## src/rtl/rice_core_pkg.sv

```systemverilog
// Shared types and constants for the rice core: ALU operation encoding,
// RV32I opcode/funct7 values and the decoded bundle passed from ID to EX.
package rice_core_pkg;

  localparam int RICE_CORE_XLEN = 32;

  localparam logic [6:0] RICE_CORE_OPCODE_OP     = 7'b0110011;
  localparam logic [6:0] RICE_CORE_OPCODE_OP_IMM = 7'b0010011;
  localparam logic [6:0] RICE_CORE_OPCODE_LUI    = 7'b0110111;
  localparam logic [6:0] RICE_CORE_OPCODE_AUIPC  = 7'b0010111;

  localparam logic [6:0] RICE_CORE_FUNCT7_BASE = 7'b0000000;
  localparam logic [6:0] RICE_CORE_FUNCT7_ALT  = 7'b0100000;

  // ADD must stay at encoding 0 so a cleared bundle reads as "ADD 0 + 0"
  typedef enum logic [2:0] {
    RICE_CORE_ALU_ADD = 3'd0,
    RICE_CORE_ALU_SUB = 3'd1,
    RICE_CORE_ALU_SLL = 3'd2,
    RICE_CORE_ALU_SRL = 3'd3,
    RICE_CORE_ALU_SRA = 3'd4,
    RICE_CORE_ALU_XOR = 3'd5,
    RICE_CORE_ALU_OR  = 3'd6,
    RICE_CORE_ALU_AND = 3'd7
  } rice_core_alu_command;

  // NONE must stay at encoding 0 so a cleared bundle selects operand 0
  typedef enum logic [1:0] {
    RICE_CORE_ALU_SOURCE_NONE = 2'd0,
    RICE_CORE_ALU_SOURCE_RS   = 2'd1,
    RICE_CORE_ALU_SOURCE_IMM  = 2'd2,
    RICE_CORE_ALU_SOURCE_PC   = 2'd3
  } rice_core_alu_source;

  typedef struct packed {
    rice_core_alu_command command;
    rice_core_alu_source  source_1;
    rice_core_alu_source  source_2;
  } rice_core_alu_operation;

  typedef struct packed {
    logic [RICE_CORE_XLEN-1:0] pc;
    rice_core_alu_operation    alu_operation;
    logic [RICE_CORE_XLEN-1:0] imm;
    logic [4:0]                rs1;
    logic [4:0]                rs2;
    logic [4:0]                rd;
    logic                      rd_write;
    logic                      illegal;
  } rice_core_id_bundle;

endpackage

```

## src/rtl/rice_core_decoder.sv

```systemverilog
// Purely combinational RV32I ALU-subset decoder: instruction word and PC in,
// decoded ID bundle out. Unsupported words become a non-writing ADD 0 + 0.
module rice_core_decoder
  import rice_core_pkg::*;
(
  input  logic [31:0]               inst_i,
  input  logic [RICE_CORE_XLEN-1:0] pc_i,
  output rice_core_id_bundle        bundle_o
);

  logic [6:0]                opcode;
  logic [2:0]                funct3;
  logic [6:0]                funct7;
  logic [RICE_CORE_XLEN-1:0] immI;
  logic [RICE_CORE_XLEN-1:0] immU;
  logic                      legal;
  rice_core_alu_operation    operation;
  logic [RICE_CORE_XLEN-1:0] imm;

  assign opcode = inst_i[6:0];
  assign funct3 = inst_i[14:12];
  assign funct7 = inst_i[31:25];
  assign immI   = {{20{inst_i[31]}}, inst_i[31:20]};
  assign immU   = {inst_i[31:12], 12'b0};

  // Classify the instruction and pick ALU command, operand sources and immediate
  always_comb begin
    legal              = 1'b0;
    operation.command  = RICE_CORE_ALU_ADD;
    operation.source_1 = RICE_CORE_ALU_SOURCE_NONE;
    operation.source_2 = RICE_CORE_ALU_SOURCE_NONE;
    imm                = '0;
    case (opcode)
      RICE_CORE_OPCODE_LUI: begin
        legal              = 1'b1;
        operation.source_2 = RICE_CORE_ALU_SOURCE_IMM;
        imm                = immU;
      end
      RICE_CORE_OPCODE_AUIPC: begin
        legal              = 1'b1;
        operation.source_1 = RICE_CORE_ALU_SOURCE_PC;
        operation.source_2 = RICE_CORE_ALU_SOURCE_IMM;
        imm                = immU;
      end
      RICE_CORE_OPCODE_OP_IMM: begin
        operation.source_1 = RICE_CORE_ALU_SOURCE_RS;
        operation.source_2 = RICE_CORE_ALU_SOURCE_IMM;
        imm                = immI;
        case (funct3)
          3'b000: begin legal = 1'b1; operation.command = RICE_CORE_ALU_ADD; end
          3'b100: begin legal = 1'b1; operation.command = RICE_CORE_ALU_XOR; end
          3'b110: begin legal = 1'b1; operation.command = RICE_CORE_ALU_OR;  end
          3'b111: begin legal = 1'b1; operation.command = RICE_CORE_ALU_AND; end
          3'b001: begin
            if (funct7 == RICE_CORE_FUNCT7_BASE) begin
              legal             = 1'b1;
              operation.command = RICE_CORE_ALU_SLL;
            end
          end
          3'b101: begin
            if (funct7 == RICE_CORE_FUNCT7_BASE) begin
              legal             = 1'b1;
              operation.command = RICE_CORE_ALU_SRL;
            end else if (funct7 == RICE_CORE_FUNCT7_ALT) begin
              legal             = 1'b1;
              operation.command = RICE_CORE_ALU_SRA;
            end
          end
          default: ;
        endcase
      end
      RICE_CORE_OPCODE_OP: begin
        operation.source_1 = RICE_CORE_ALU_SOURCE_RS;
        operation.source_2 = RICE_CORE_ALU_SOURCE_RS;
        case ({funct7, funct3})
          {RICE_CORE_FUNCT7_BASE, 3'b000}: begin legal = 1'b1; operation.command = RICE_CORE_ALU_ADD; end
          {RICE_CORE_FUNCT7_BASE, 3'b001}: begin legal = 1'b1; operation.command = RICE_CORE_ALU_SLL; end
          {RICE_CORE_FUNCT7_BASE, 3'b100}: begin legal = 1'b1; operation.command = RICE_CORE_ALU_XOR; end
          {RICE_CORE_FUNCT7_BASE, 3'b101}: begin legal = 1'b1; operation.command = RICE_CORE_ALU_SRL; end
          {RICE_CORE_FUNCT7_BASE, 3'b110}: begin legal = 1'b1; operation.command = RICE_CORE_ALU_OR;  end
          {RICE_CORE_FUNCT7_BASE, 3'b111}: begin legal = 1'b1; operation.command = RICE_CORE_ALU_AND; end
          {RICE_CORE_FUNCT7_ALT,  3'b000}: begin legal = 1'b1; operation.command = RICE_CORE_ALU_SUB; end
          {RICE_CORE_FUNCT7_ALT,  3'b101}: begin legal = 1'b1; operation.command = RICE_CORE_ALU_SRA; end
          default: ;
        endcase
      end
      default: ;
    endcase
  end

  // Assemble the bundle; an illegal word keeps the zeroed ADD/NONE/NONE/imm 0 operation
  always_comb begin
    bundle_o          = '0;
    bundle_o.pc       = pc_i;
    bundle_o.rd       = inst_i[11:7];
    bundle_o.rs1      = ((opcode == RICE_CORE_OPCODE_LUI) || (opcode == RICE_CORE_OPCODE_AUIPC))
                        ? 5'd0 : inst_i[19:15];
    bundle_o.rs2      = (opcode == RICE_CORE_OPCODE_OP) ? inst_i[24:20] : 5'd0;
    bundle_o.illegal  = !legal;
    bundle_o.rd_write = legal && (inst_i[11:7] != 5'd0);
    if (legal) begin
      bundle_o.alu_operation = operation;
      bundle_o.imm           = imm;
    end
  end

endmodule

```

## src/rtl/rice_core_id_stage.sv

```systemverilog
// Instruction-decode stage: decodes fetched words and hands them to execute
// through a main register backed by a skid register, so the fetch-side ready
// comes straight from a flop and no bundle is lost under backpressure.
module rice_core_id_stage
  import rice_core_pkg::*;
#(
  parameter int XLEN = 32
)
(
  input  logic                   i_clk,
  input  logic                   i_rst,
  input  logic                   i_flush,
  input  logic                   i_if_valid,
  output logic                   o_if_ready,
  input  logic [XLEN-1:0]        i_if_pc,
  input  logic [31:0]            i_if_inst,
  output logic                   o_ex_valid,
  input  logic                   i_ex_ready,
  output logic [XLEN-1:0]        o_ex_pc,
  output rice_core_alu_operation o_ex_alu_operation,
  output logic [XLEN-1:0]        o_ex_imm_value,
  output logic [4:0]             o_ex_rs1,
  output logic [4:0]             o_ex_rs2,
  output logic [4:0]             o_ex_rd,
  output logic                   o_ex_rd_write,
  output logic                   o_ex_illegal
);

  rice_core_id_bundle decoded;
  rice_core_id_bundle mainBundle_q, mainBundle_d;
  rice_core_id_bundle skidBundle_q, skidBundle_d;
  logic               mainValid_q, mainValid_d;
  logic               skidValid_q, skidValid_d;
  logic               ifReady_q, ifReady_d;
  logic               accept;
  logic               consume;

  rice_core_decoder u_decoder (
    .inst_i   (i_if_inst),
    .pc_i     (i_if_pc),
    .bundle_o (decoded)
  );

  assign accept  = i_if_valid && ifReady_q;
  assign consume = mainValid_q && i_ex_ready;

  // Buffer steering: skid drains into main first so program order is kept
  always_comb begin
    mainValid_d  = mainValid_q;
    mainBundle_d = mainBundle_q;
    skidValid_d  = skidValid_q;
    skidBundle_d = skidBundle_q;
    if (i_flush) begin
      mainValid_d = 1'b0;
      skidValid_d = 1'b0;
    end else if (consume || !mainValid_q) begin
      if (skidValid_q) begin
        mainValid_d  = 1'b1;
        mainBundle_d = skidBundle_q;
        skidValid_d  = accept;
        if (accept) begin
          skidBundle_d = decoded;
        end
      end else if (accept) begin
        mainValid_d  = 1'b1;
        mainBundle_d = decoded;
      end else begin
        mainValid_d  = 1'b0;
      end
    end else if (accept) begin
      skidValid_d  = 1'b1;
      skidBundle_d = decoded;
    end
    ifReady_d = !skidValid_d;
  end

  // State registers with synchronous reset clearing every entry and payload
  always_ff @(posedge i_clk) begin
    if (i_rst) begin
      mainValid_q  <= 1'b0;
      mainBundle_q <= '0;
      skidValid_q  <= 1'b0;
      skidBundle_q <= '0;
      ifReady_q    <= 1'b1;
    end else begin
      mainValid_q  <= mainValid_d;
      mainBundle_q <= mainBundle_d;
      skidValid_q  <= skidValid_d;
      skidBundle_q <= skidBundle_d;
      ifReady_q    <= ifReady_d;
    end
  end

  assign o_if_ready         = ifReady_q;
  assign o_ex_valid         = mainValid_q;
  assign o_ex_pc            = mainBundle_q.pc;
  assign o_ex_alu_operation = mainBundle_q.alu_operation;
  assign o_ex_imm_value     = mainBundle_q.imm;
  assign o_ex_rs1           = mainBundle_q.rs1;
  assign o_ex_rs2           = mainBundle_q.rs2;
  assign o_ex_rd            = mainBundle_q.rd;
  assign o_ex_rd_write      = mainBundle_q.rd_write;
  assign o_ex_illegal       = mainBundle_q.illegal;

endmodule

```

## config.mk

```make
export PLATFORM = asap7
export DESIGN_NAME = rice_core_id_stage
export DESIGN_NICKNAME = d
export VERILOG_FILES = /design/src/rtl/rice_core_pkg.sv /design/src/rtl/rice_core_decoder.sv /design/src/rtl/rice_core_id_stage.sv
export SDC_FILE = /design/constraint.sdc
export NUM_CORES = 1
export LEC_CHECK = 0
export ABC_AREA = 1
export BUFFER_PORTS_ARGS = -buffer_cell BUFx2_ASAP7_75t_R
export CAP_MARGIN = 30
export CORE_MARGIN = 1.5
export CORE_UTILIZATION = 54
export CORNER = TC
export CTS_CLUSTER_SIZE = 8
export DETAILED_ROUTE_END_ITERATION = 6
export GPL_TIMING_DRIVEN = 0
export PLACE_DENSITY = 0.79
export SLEW_MARGIN = 25
export SYNTH_ARGS = -nofsm -noshare
export SYNTH_HDL_FRONTEND = slang
export SYNTH_HIERARCHICAL = 1
export SYNTH_MINIMUM_KEEP_SIZE = 0
export SYNTH_SLANG_ARGS = --single-unit
```

## constraint.sdc

```tcl
# times in ps, capacitances in fF
create_clock -name i_clk -period 270 [get_ports i_clk]
set_input_delay 13.5 -clock i_clk [delete_from_list [all_inputs] [get_ports i_clk]]
set_output_delay 13.5 -clock i_clk [all_outputs]
set_load 0.5 [all_outputs]
```

==> results.sh, run 1 <==
export IMPL_status="completed"
export IMPL_cts_buffer_depth=2
export IMPL_crit_path_start_kind="register"
export IMPL_crit_slowest_cell="DFFHQNx1"
export IMPL_grt_max_degree=20
export IMPL_hold_class="input pin to register"
export IMPL_final_net_count=1786
export IMPL_synth_compound_area_share=0.345
export IMPL_final_instance_count_excl_fill=1860
export IMPL_multi_input_area_sq_um=97.4
export IMPL_slew_headroom=0.708
export IMPL_grt_pass1_wl_um=6120
export IMPL_drt_pass1_iterations=4
export IMPL_synth_seq_cells=179
export IMPL_htreeDepth=4
export IMPL_yosys_cell_types_count=25
export IMPL_required_ps=341
export IMPL_cp_max_fo=10
export IMPL_crit_start="o_if_ready"
export IMPL_route_m4_wl_um=367
export IMPL_ys_seq_area_frac=0.305
export IMPL_layout_commonest_cell="BUFx2"
export IMPL_synth_fa_ha_area_frac=0
export IMPL_place_gp_congestion=0.570
export IMPL_cp_end_kind="register"
export IMPL_clkSlewWorstSetupHoldPaths_ps=20
export IMPL_grt_pass1_vias=12200
export IMPL_grt_usage=0.109
export IMPL_drt_wirelength_per_cell_um=2.06
export IMPL_setup_violations_final=0
export IMPL_numPortBuffers=123
export IMPL_cp_top_family="buffers and inverters"
export IMPL_wl_m2_um=1390
export IMPL_worstMarginPinSlew_ps=93.6
export IMPL_coreArea_sq_um=312
export IMPL_drt_iter0_markers=216
export IMPL_die_area_sq_um=433
export IMPL_fill_cells=1559
export IMPL_initial_utilization=0.549
export IMPL_cp_common_cell="BUFx3"
export IMPL_synth_cells=1416
export IMPL_synth_comb_area_leader="compound AO/OA/AOI/OAI gates"
export IMPL_r2r_start="o_if_ready"
export IMPL_cts_buffers=17
export IMPL_leakagePower_nw=186
export IMPL_gr_total_overflow=0
export IMPL_maxCapViolations=0
export IMPL_post_place_cells=1669
export IMPL_finClkSkew_ps=6.15
export IMPL_synthesis_area_sq_um=171
export IMPL_hpwl_um=2790
export IMPL_die_x_um=20.8
export IMPL_dr_wl_m3_um=1950
export IMPL_final_cell_mix="394 x BUFx2, 274 x OAI21x1, 213 x AOI21x1, 207 x INVx1, 204 x NAND2x1"
export IMPL_crit_path_cell_trace="NOR3x1 -> BUFx3 -> BUFx3 -> NAND3x1 -> AOI21x1"
export IMPL_wl_um=3820
export IMPL_ant_nets=0
export IMPL_synth_simple_area_share=0.223
export IMPL_powerDensity_nw_per_um2=9280
export IMPL_hold_violations=0
export IMPL_arrival_ps=337
export IMPL_path_buf_inv=2
export IMPL_clock_latency_ps=87
export IMPL_layout_drive_gt1_share=0.303
export IMPL_rows=65
export IMPL_slew_viol_final=0
export IMPL_critPathKind="register to register"
export IMPL_cpPeakStageDelay_ps=68
export IMPL_synthToLayoutAreaGrowth_pct=19.4
export IMPL_synthFlopType="DFFHQNx1"
export IMPL_drc=0
export IMPL_via_count=12900
export IMPL_cts_tree="done"
export IMPL_final_seq_area_sq_um=52.2
export IMPL_asyncSetResetFlopFracSynth=0
export IMPL_syn_nets=1485
export IMPL_fin_crit_sh=0.983
export IMPL_worstHoldStart="i_if_inst[26]"
export IMPL_clock_sinks=179
export IMPL_via_per_inst=6.94
export IMPL_die_h_um=20.8
export IMPL_cts_root_buf="BUFx4"
export IMPL_syn_area_per_cell_sq_um=0.121
export IMPL_synthXorXnorAreaFrac=0
export IMPL_p_total_mw=1.90
export IMPL_boundaryPins=159
export IMPL_max_vdd_ir_drop_v=0.00474
export IMPL_timing_fmax_mhz=3770
export IMPL_yosysWarnings=33
export IMPL_antennaDiodeCount=0
export IMPL_post_route_min_period_ps=265
[final timing paths]
check             depth (start not counted)                to  slack [ps]
setup / recovery                          5  skidBundle_q[46]           5
hold / removal                            6  skidBundle_q[23]           4
setup reg to reg                          5  skidBundle_q[46]           5
hold reg to reg                           3        o_ex_pc[3]          63
[tightest hold or removal path: cells and delay by family]
kind	cells	cell delay (ps)
and+or+nand+nor	2	31
buffers and inverters	2	37
AOI/OAI and AO/OA	2	23
[final cells by class]
type                            count  area share
Clock buffer                       23      0.0278
Timing Repair Buffer              284       0.102
Sequential cell                   179       0.255
Tap cell                          130      0.0185
Buffer                            155      0.0623
Inverter                          218      0.0482
Clock inverter                      9     0.00892
Multi-Input combinational cell    862       0.477
[flip-flops by register name, indices dropped and copies added (netlist names)]
register,count
o_ex_rd,5
o_ex_illegal,1
o_ex_valid,1
o_ex_alu_operation,7
o_ex_rs2,5
o_ex_pc,32
skidBundle_q,88
o_if_ready,1
o_ex_imm_value,32
o_ex_rd_write,1
o_ex_rs1,5
skidValid_q,1
[per-layer routing]
metal  track usage  part of all wire  vias up
M3           0.230              0.51      733
M7               0                 0        -
M2           0.242              0.36     6955
M4          0.0268             0.096      120
M6               0                 0        0
M1               -                 -     5101
M5          0.0263             0.030        0
[cells by family (layout without fill, tap and decap cells)]
group / count (synthesis) / after routing
and+or+nand+nor: 353 / 353
AOI/OAI and AO/OA: 509 / 509
buffers and inverters: 375 / 689
DFF: 179 / 179
[power breakdown]
group | switching (mW) | leakage, nW | internal, mW
Sequential | 0.00412 | 39.3 | 0.799
Clock | 0.343 | 10.1 | 0.473
Combinational | 0.182 | 137 | 0.0949
Total | 0.529 | 186 | 1.37
[cells in the mapped netlist, drive strengths merged, types with 2 or more instances]
cell type / n / share of area
DFFHQN: 179 / 0.31
NOR3: 2 / 0.0019
OR4: 2 / 0.0012
NAND3: 91 / 0.085
AND2: 11 / 0.0056
NOR2: 33 / 0.019
NAND2: 206 / 0.11
OAI21: 274 / 0.19
OR3: 2 / 0.0010
INV: 218 / 0.057
OA21: 20 / 0.012
AND3: 5 / 0.0026
BUF: 157 / 0.070
AOI21: 213 / 0.15
[per-stage QoR]
step / utilization / hold slack, ps / area [sq um] / setup WS [ps] / setup TNS (ps)
6_report: 0.655 / 3.69 / 204 / 4.62 / 0
5_1_grt: 0.655 / 0.361 / 204 / -0.0682 / -0.0682
4_1_cts: 0.653 / 0.191 / 204 / 0.0155 / 0
3_5_place_dp: 0.591 / 47.2 / 184 / -85.2 / -6653
3_3_place_gp: 0.591 / 46.7 / 184 / -86.6 / -6667
2_1_floorplan: - / 36.7 / 172 / 1.73 / 0
[what timing repair did]
| item | CTS | global route |
|---|---|---|
| cloned | 0 | 0 |
| hold buffers | 149 | 3 |
| endpoints found under the hold margin | 137 | 3 |
| resized for setup | 25 | 7 |
| pin swaps | 1 | 2 |
| endpoints found under the setup margin | 109 | 148 |
| setup buffers | 4 | 5 |
Note: power is estimated with default switching activity, not from simulation.
==> inputs of run 2 (changes only) <==
- CORE_UTILIZATION: 54 -> 53
- CTS_BUF_LIST: default -> BUFx16f_ASAP7_75t_R
- PLACE_DENSITY: 0.79 -> 0.78
==> run 2 against run 1 <==
  * Final area is 3.0% lower
  * Die area grew 1.6%
  * Flip-flop and latch count stayed put
  * Largest power group unchanged
  * Register-to-register slack gained 4 ps
==> results.sh, run 2 (synthesis results as in run 1) <==
export IMPL_status="completed"
export IMPL_crit_slowest_cell="DFFHQNx1"
export IMPL_worstMarginPinSlew_ps=89.5
export IMPL_die_h_um=21.0
export IMPL_die_x_um=21.0
export IMPL_largest_register="skidBundle_q"
export IMPL_cp_end_kind="register"
export IMPL_slew_headroom=0.720
export IMPL_fin_crit_sh=0.969
export IMPL_cts_buffer_depth=2
export IMPL_required_ps=313
export IMPL_post_place_cells=1671
export IMPL_via_per_inst=7.00
export IMPL_fill_cells=1698
export IMPL_hold_violations=0
export IMPL_drt_iter0_markers=151
export IMPL_drt_wirelength_per_cell_um=2.10
export IMPL_layout_drive_gt1_share=0.266
export IMPL_rrSetupSlack_ps=8
export IMPL_drt_pass1_iterations=5
export IMPL_numPortBuffers=123
export IMPL_via_count=12400
export IMPL_route_m4_wl_um=330
export IMPL_wl_um=3740
export IMPL_grt_pass1_wl_um=5910
export IMPL_initial_utilization=0.536
export IMPL_place_gp_congestion=0.565
export IMPL_cts_tree="done"
export IMPL_grt_usage=0.105
export IMPL_hpwl_um=2800
export IMPL_clkSlewWorstSetupHoldPaths_ps=14
export IMPL_max_vdd_ir_drop_v=0.00643
export IMPL_p_total_mw=1.89
export IMPL_layout_commonest_cell="BUFx2"
export IMPL_dr_wl_m3_um=1850
export IMPL_clock_latency_ps=62
export IMPL_coreArea_sq_um=319
export IMPL_arrival_ps=304
export IMPL_post_route_min_period_ps=262
export IMPL_wl_m2_um=1420
export IMPL_final_instance_count_excl_fill=1778
export IMPL_rows=66
export IMPL_slew_viol_final=0
export IMPL_cts_buffers=17
export IMPL_rsz0062_at_grt="no"
export IMPL_crit_path_cell_trace="INVx2 -> NAND3x2 -> BUFx3 -> BUFx2 -> OAI21x1 -> AOI21x1"
export IMPL_ant_nets=0
export IMPL_crit_path_start_kind="register"
export IMPL_synthToLayoutAreaGrowth_pct=15.9
export IMPL_maxCapViolations=0
export IMPL_boundaryPins=159
export IMPL_timing_fmax_mhz=3820
export IMPL_gr_total_overflow=0
export IMPL_clock_sinks=179
export IMPL_cts_root_buf="BUFx16f"
export IMPL_final_cell_mix="310 x BUFx2, 274 x OAI21x1, 213 x AOI21x1, 209 x INVx1, 204 x NAND2x1"
export IMPL_cpPeakStageDelay_ps=65
export IMPL_antennaDiodeCount=0
export IMPL_critPathKind="register to register"
export IMPL_finClkSkew_ps=6.43
export IMPL_cp_max_fo=10
export IMPL_grt_max_degree=20
export IMPL_largest_reg_flops=88
export IMPL_die_area_sq_um=440
export IMPL_setup_violations_final=0
export IMPL_leakagePower_nw=178
export IMPL_powerDensity_nw_per_um2=9550
export IMPL_htreeDepth=4
export IMPL_hold_class="input pin to register"
export IMPL_drc=0
export IMPL_final_net_count=1702
export IMPL_grt_pass1_vias=11500
[run 2: routing by layer]
| metal | global-route usage | vias to the layer above | share of wire |
|---|---|---|---|
| M1 | - | 4933 | - |
| M2 | 0.237 | 6782 | 0.38 |
| M3 | 0.216 | 612 | 0.49 |
| M4 | 0.0287 | 121 | 0.088 |
| M5 | 0.0288 | 0 | 0.037 |
| M6 | 0 | 0 | 0 |
| M7 | 0 | - | 0 |
[run 2: worst max-delay path, delay by kind of cell, from the launching register on]
family                 cells  cell delay, ps
flip-flops                 1              65
buffers and inverters      3             110
AND/OR/NAND/NOR            1              31
AO/OA/AOI/OAI              2              31
[run 2: final timing paths]
path | start | end | depth (start not counted)
setup / recovery | o_if_ready | skidBundle_q[40] | 6
setup reg to reg | o_if_ready | skidBundle_q[40] | 6
hold reg to reg | o_ex_pc[3] | o_ex_pc[3] | 3
hold / removal | i_rst | o_ex_valid | 3
[run 2: metrics by stage]
stage	setup TNS (ps)	cell area (sq um)	hold slack (ps)	setup WS, ps	util
after floorplan	0	172	36.7	1.73	-
after global placement	-6446	184	46.5	-83.1	0.577
after detailed placement	-6808	184	46.8	-87.4	0.577
after CTS	0	198	3.07	0.354	0.620
after global routing	0	198	6.07	0.870	0.621
final	0	198	6.64	8.47	0.621
[run 2: cell type report]
type | count | area (sq um) | share of cell area
clock buffer | 18 | 5.77 | 0.0291
tap | 132 | 3.85 | 0.0194
multi-input combinational | 862 | 97.4 | 0.491
clock inverter | 14 | 1.44 | 0.00728
buffer | 155 | 13.0 | 0.0654
inverter | 218 | 9.86 | 0.0497
sequential | 179 | 52.2 | 0.263
timing repair buffer | 200 | 14.8 | 0.0746
[run 2: power by group]
group | internal [mW] | total (mW) | switching (mW) | leakage (nW)
Clock | 0.474 | 0.819 | 0.344 | 10.3
Sequential | 0.806 | 0.810 | 0.00408 | 39.3
Combinational | 0.0872 | 0.265 | 0.178 | 129
[run 2: what timing repair did]
item                                    4_1_cts  5_1_grt
setup buffers                                 7        0
gates resized for setup                      25       16
endpoints found under the setup margin      109      133
hold buffers                                 70        0
pin swaps                                     2        1
hold endpoints to repair                     70        0
==> inputs of run 3 (changes only) <==
- RECOVER_POWER: default -> 100
- REMOVE_ABC_BUFFERS: default -> 1
==> run 3 against run 2 <==
  * Combinational power is 21% higher
  * Worst hold slack worse by 2.3 ps
  * Register-to-register slack worse by 8 ps
  * Flip-flop and latch count stayed put
  * Core utilization is 5.4 points higher
  * Highest routed layer unchanged
==> results.sh, run 3 (synthesis results as in run 1) <==
export IMPL_slew_headroom=0.544
export IMPL_drc=0
export IMPL_drt_pass1_iterations=4
export IMPL_drt_wirelength_per_cell_um=2.14
export IMPL_r2r_start="skidValid_q"
export IMPL_die_x_um=21.0
export IMPL_cts_buffers=17
export IMPL_whs_ps=4.29
export IMPL_final_net_count=1750
export IMPL_dpl_cell_area_sq_um=191
export IMPL_hold_violations=0
export IMPL_wl_m2_um=1400
export IMPL_finClkSkew_ps=8.57
export IMPL_rrSetupSlack_ps=0.7
export IMPL_worst_slack_ps=0.680
export IMPL_status="completed"
export IMPL_powerDensity_nw_per_um2=9160
export IMPL_cp_top_family="buffers and inverters"
export IMPL_layout_commonest_cell="OAI21x1"
export IMPL_cts_root_buf="BUFx16f"
export IMPL_grt_pass1_wl_um=6060
export IMPL_grt_usage=0.107
export IMPL_ant_nets=0
export IMPL_required_ps=321
export IMPL_grt_max_degree=47
export IMPL_arrival_ps=320
export IMPL_critPathKind="register to register"
export IMPL_htreeDepth=4
export IMPL_crit_slowest_cell="DFFHQNx3"
export IMPL_post_place_cells=1645
export IMPL_leakagePower_nw=220
export IMPL_crit_path_cell_trace="BUFx6f -> BUFx12f -> BUFx16f -> BUFx16f -> BUFx16f -> NAND2x1 -> OAI21x1 -> NAND2x1 -> AOI21x1"
export IMPL_fill_cells=1441
export IMPL_largest_register="skidBundle_q"
export IMPL_final_instance_count_excl_fill=1826
export IMPL_boundaryPins=159
export IMPL_wl_um=3910
export IMPL_place_ws_ps=-163
export IMPL_cp_max_fo=15
export IMPL_fin_crit_sh=0.997
export IMPL_clkSlewWorstSetupHoldPaths_ps=15
export IMPL_cts_buffer_depth=2
export IMPL_worstHoldStart="i_if_inst[21]"
export IMPL_rows=66
export IMPL_setup_violations_final=0
export IMPL_fin_setup_tns_ps=0
export IMPL_final_seq_area_sq_um=52.2
export IMPL_cpPeakStageDelay_ps=73
export IMPL_dr_wl_m3_um=2070
export IMPL_layout_drive_gt1_share=0.307
export IMPL_coreArea_sq_um=319
export IMPL_timing_fmax_mhz=3710
export IMPL_via_per_inst=7.01
export IMPL_gr_total_overflow=0
export IMPL_synthToLayoutAreaGrowth_pct=26.1
export IMPL_post_route_min_period_ps=269
export IMPL_worstMarginPinSlew_ps=146
export IMPL_place_gp_congestion=0.530
export IMPL_numPortBuffers=158
export IMPL_min_to="skidBundle_q[8]"
export IMPL_min_path_cells=4
export IMPL_largest_reg_flops=88
export IMPL_final_cell_mix="274 x OAI21x1, 236 x BUFx2, 213 x AOI21x1, 208 x INVx1, 178 x DFFHQNx1"
export IMPL_hpwl_um=2660
export IMPL_r2r_cells=9
export IMPL_multi_input_area_sq_um=99.4
export IMPL_maxCapViolations=0
export IMPL_worstReg2RegEnd="o_ex_rs1[4]"
export IMPL_cp_common_cell="BUFx16f"
export IMPL_initial_utilization=0.536
export IMPL_antennaDiodeCount=0
export IMPL_route_m4_wl_um=328
export IMPL_clock_sinks=179
export IMPL_die_area_sq_um=440
export IMPL_cp_end_kind="register"
export IMPL_hold_class="input pin to register"
export IMPL_drt_iter0_markers=151
export IMPL_clock_latency_ps=63
export IMPL_p_total_mw=1.97
export IMPL_via_count=12800
export IMPL_crit_path_start_kind="register"
export IMPL_cts_tree="done"
export IMPL_max_vdd_ir_drop_v=0.00621
export IMPL_final_core_utilization=0.675
export IMPL_slew_viol_final=0
export IMPL_grt_pass1_vias=12000
export IMPL_path_buf_inv=5
export IMPL_die_h_um=21.0
export IMPL_post_route_cell_area_sq_um=216
run 3: changes by cell type in the layout (fill, tap and decap cells not counted), sizes merged:
cell	before	now
NAND2	206	207
INV	230	231
BUF	373	419
run 3: worst max path at each step:
stage / to / depth (start not counted) / start
floorplan: skidBundle_q[0] / 4 / skidValid_q
global placement: skidBundle_q[48] / 4 / skidValid_q
detailed placement: o_ex_imm_value[10] / 11 / skidValid_q
CTS: skidBundle_q[29] / 9 / o_if_ready
global route: o_ex_illegal / 15 / i_if_inst[14]
finish: o_ex_rs1[4] / 9 / skidValid_q
run 3: layout make-up:
type	count	share of cell area
Tap cell	132	0.0178
Inverter	218	0.0471
Timing Repair inverter	2	0.00108
Clock inverter	13	0.00534
Timing Repair Buffer	400	0.197
Multi-Input combinational cell	863	0.461
Clock buffer	19	0.0283
Sequential cell	179	0.242
run 3: worst register-to-register path: stages, from the launching register on:
cell and delay, ps:
DFFHQNx3 73, BUFx6f 25, BUFx12f 18, BUFx16f 21, BUFx16f 27, BUFx16f 35
NAND2x1 17, OAI21x1 15, NAND2x1 16, AOI21x1 10
run 3: report_power, final:
group	internal, mW	switching, mW
Sequential	0.807	0.00408
Combinational	0.131	0.189
Clock	0.497	0.346
Total	1.43	0.540
run 3: layer usage:
| layer | share of wire | GRT usage |
|---|---|---|
| M2 | 0.36 | 0.232 |
| M5 | 0.027 | 0.0259 |
| M4 | 0.084 | 0.0244 |
| M7 | 0 | 0 |
| M3 | 0.53 | 0.234 |
| M6 | 0 | 0 |
run 3: what timing repair did:
item	CTS	global route
pin swaps	23	17
hold buffers	79	0
setup endpoints to repair	176	105
gates cloned	12	2
gates resized for setup	52	27
setup buffers	30	35
hold endpoints to repair	75	0
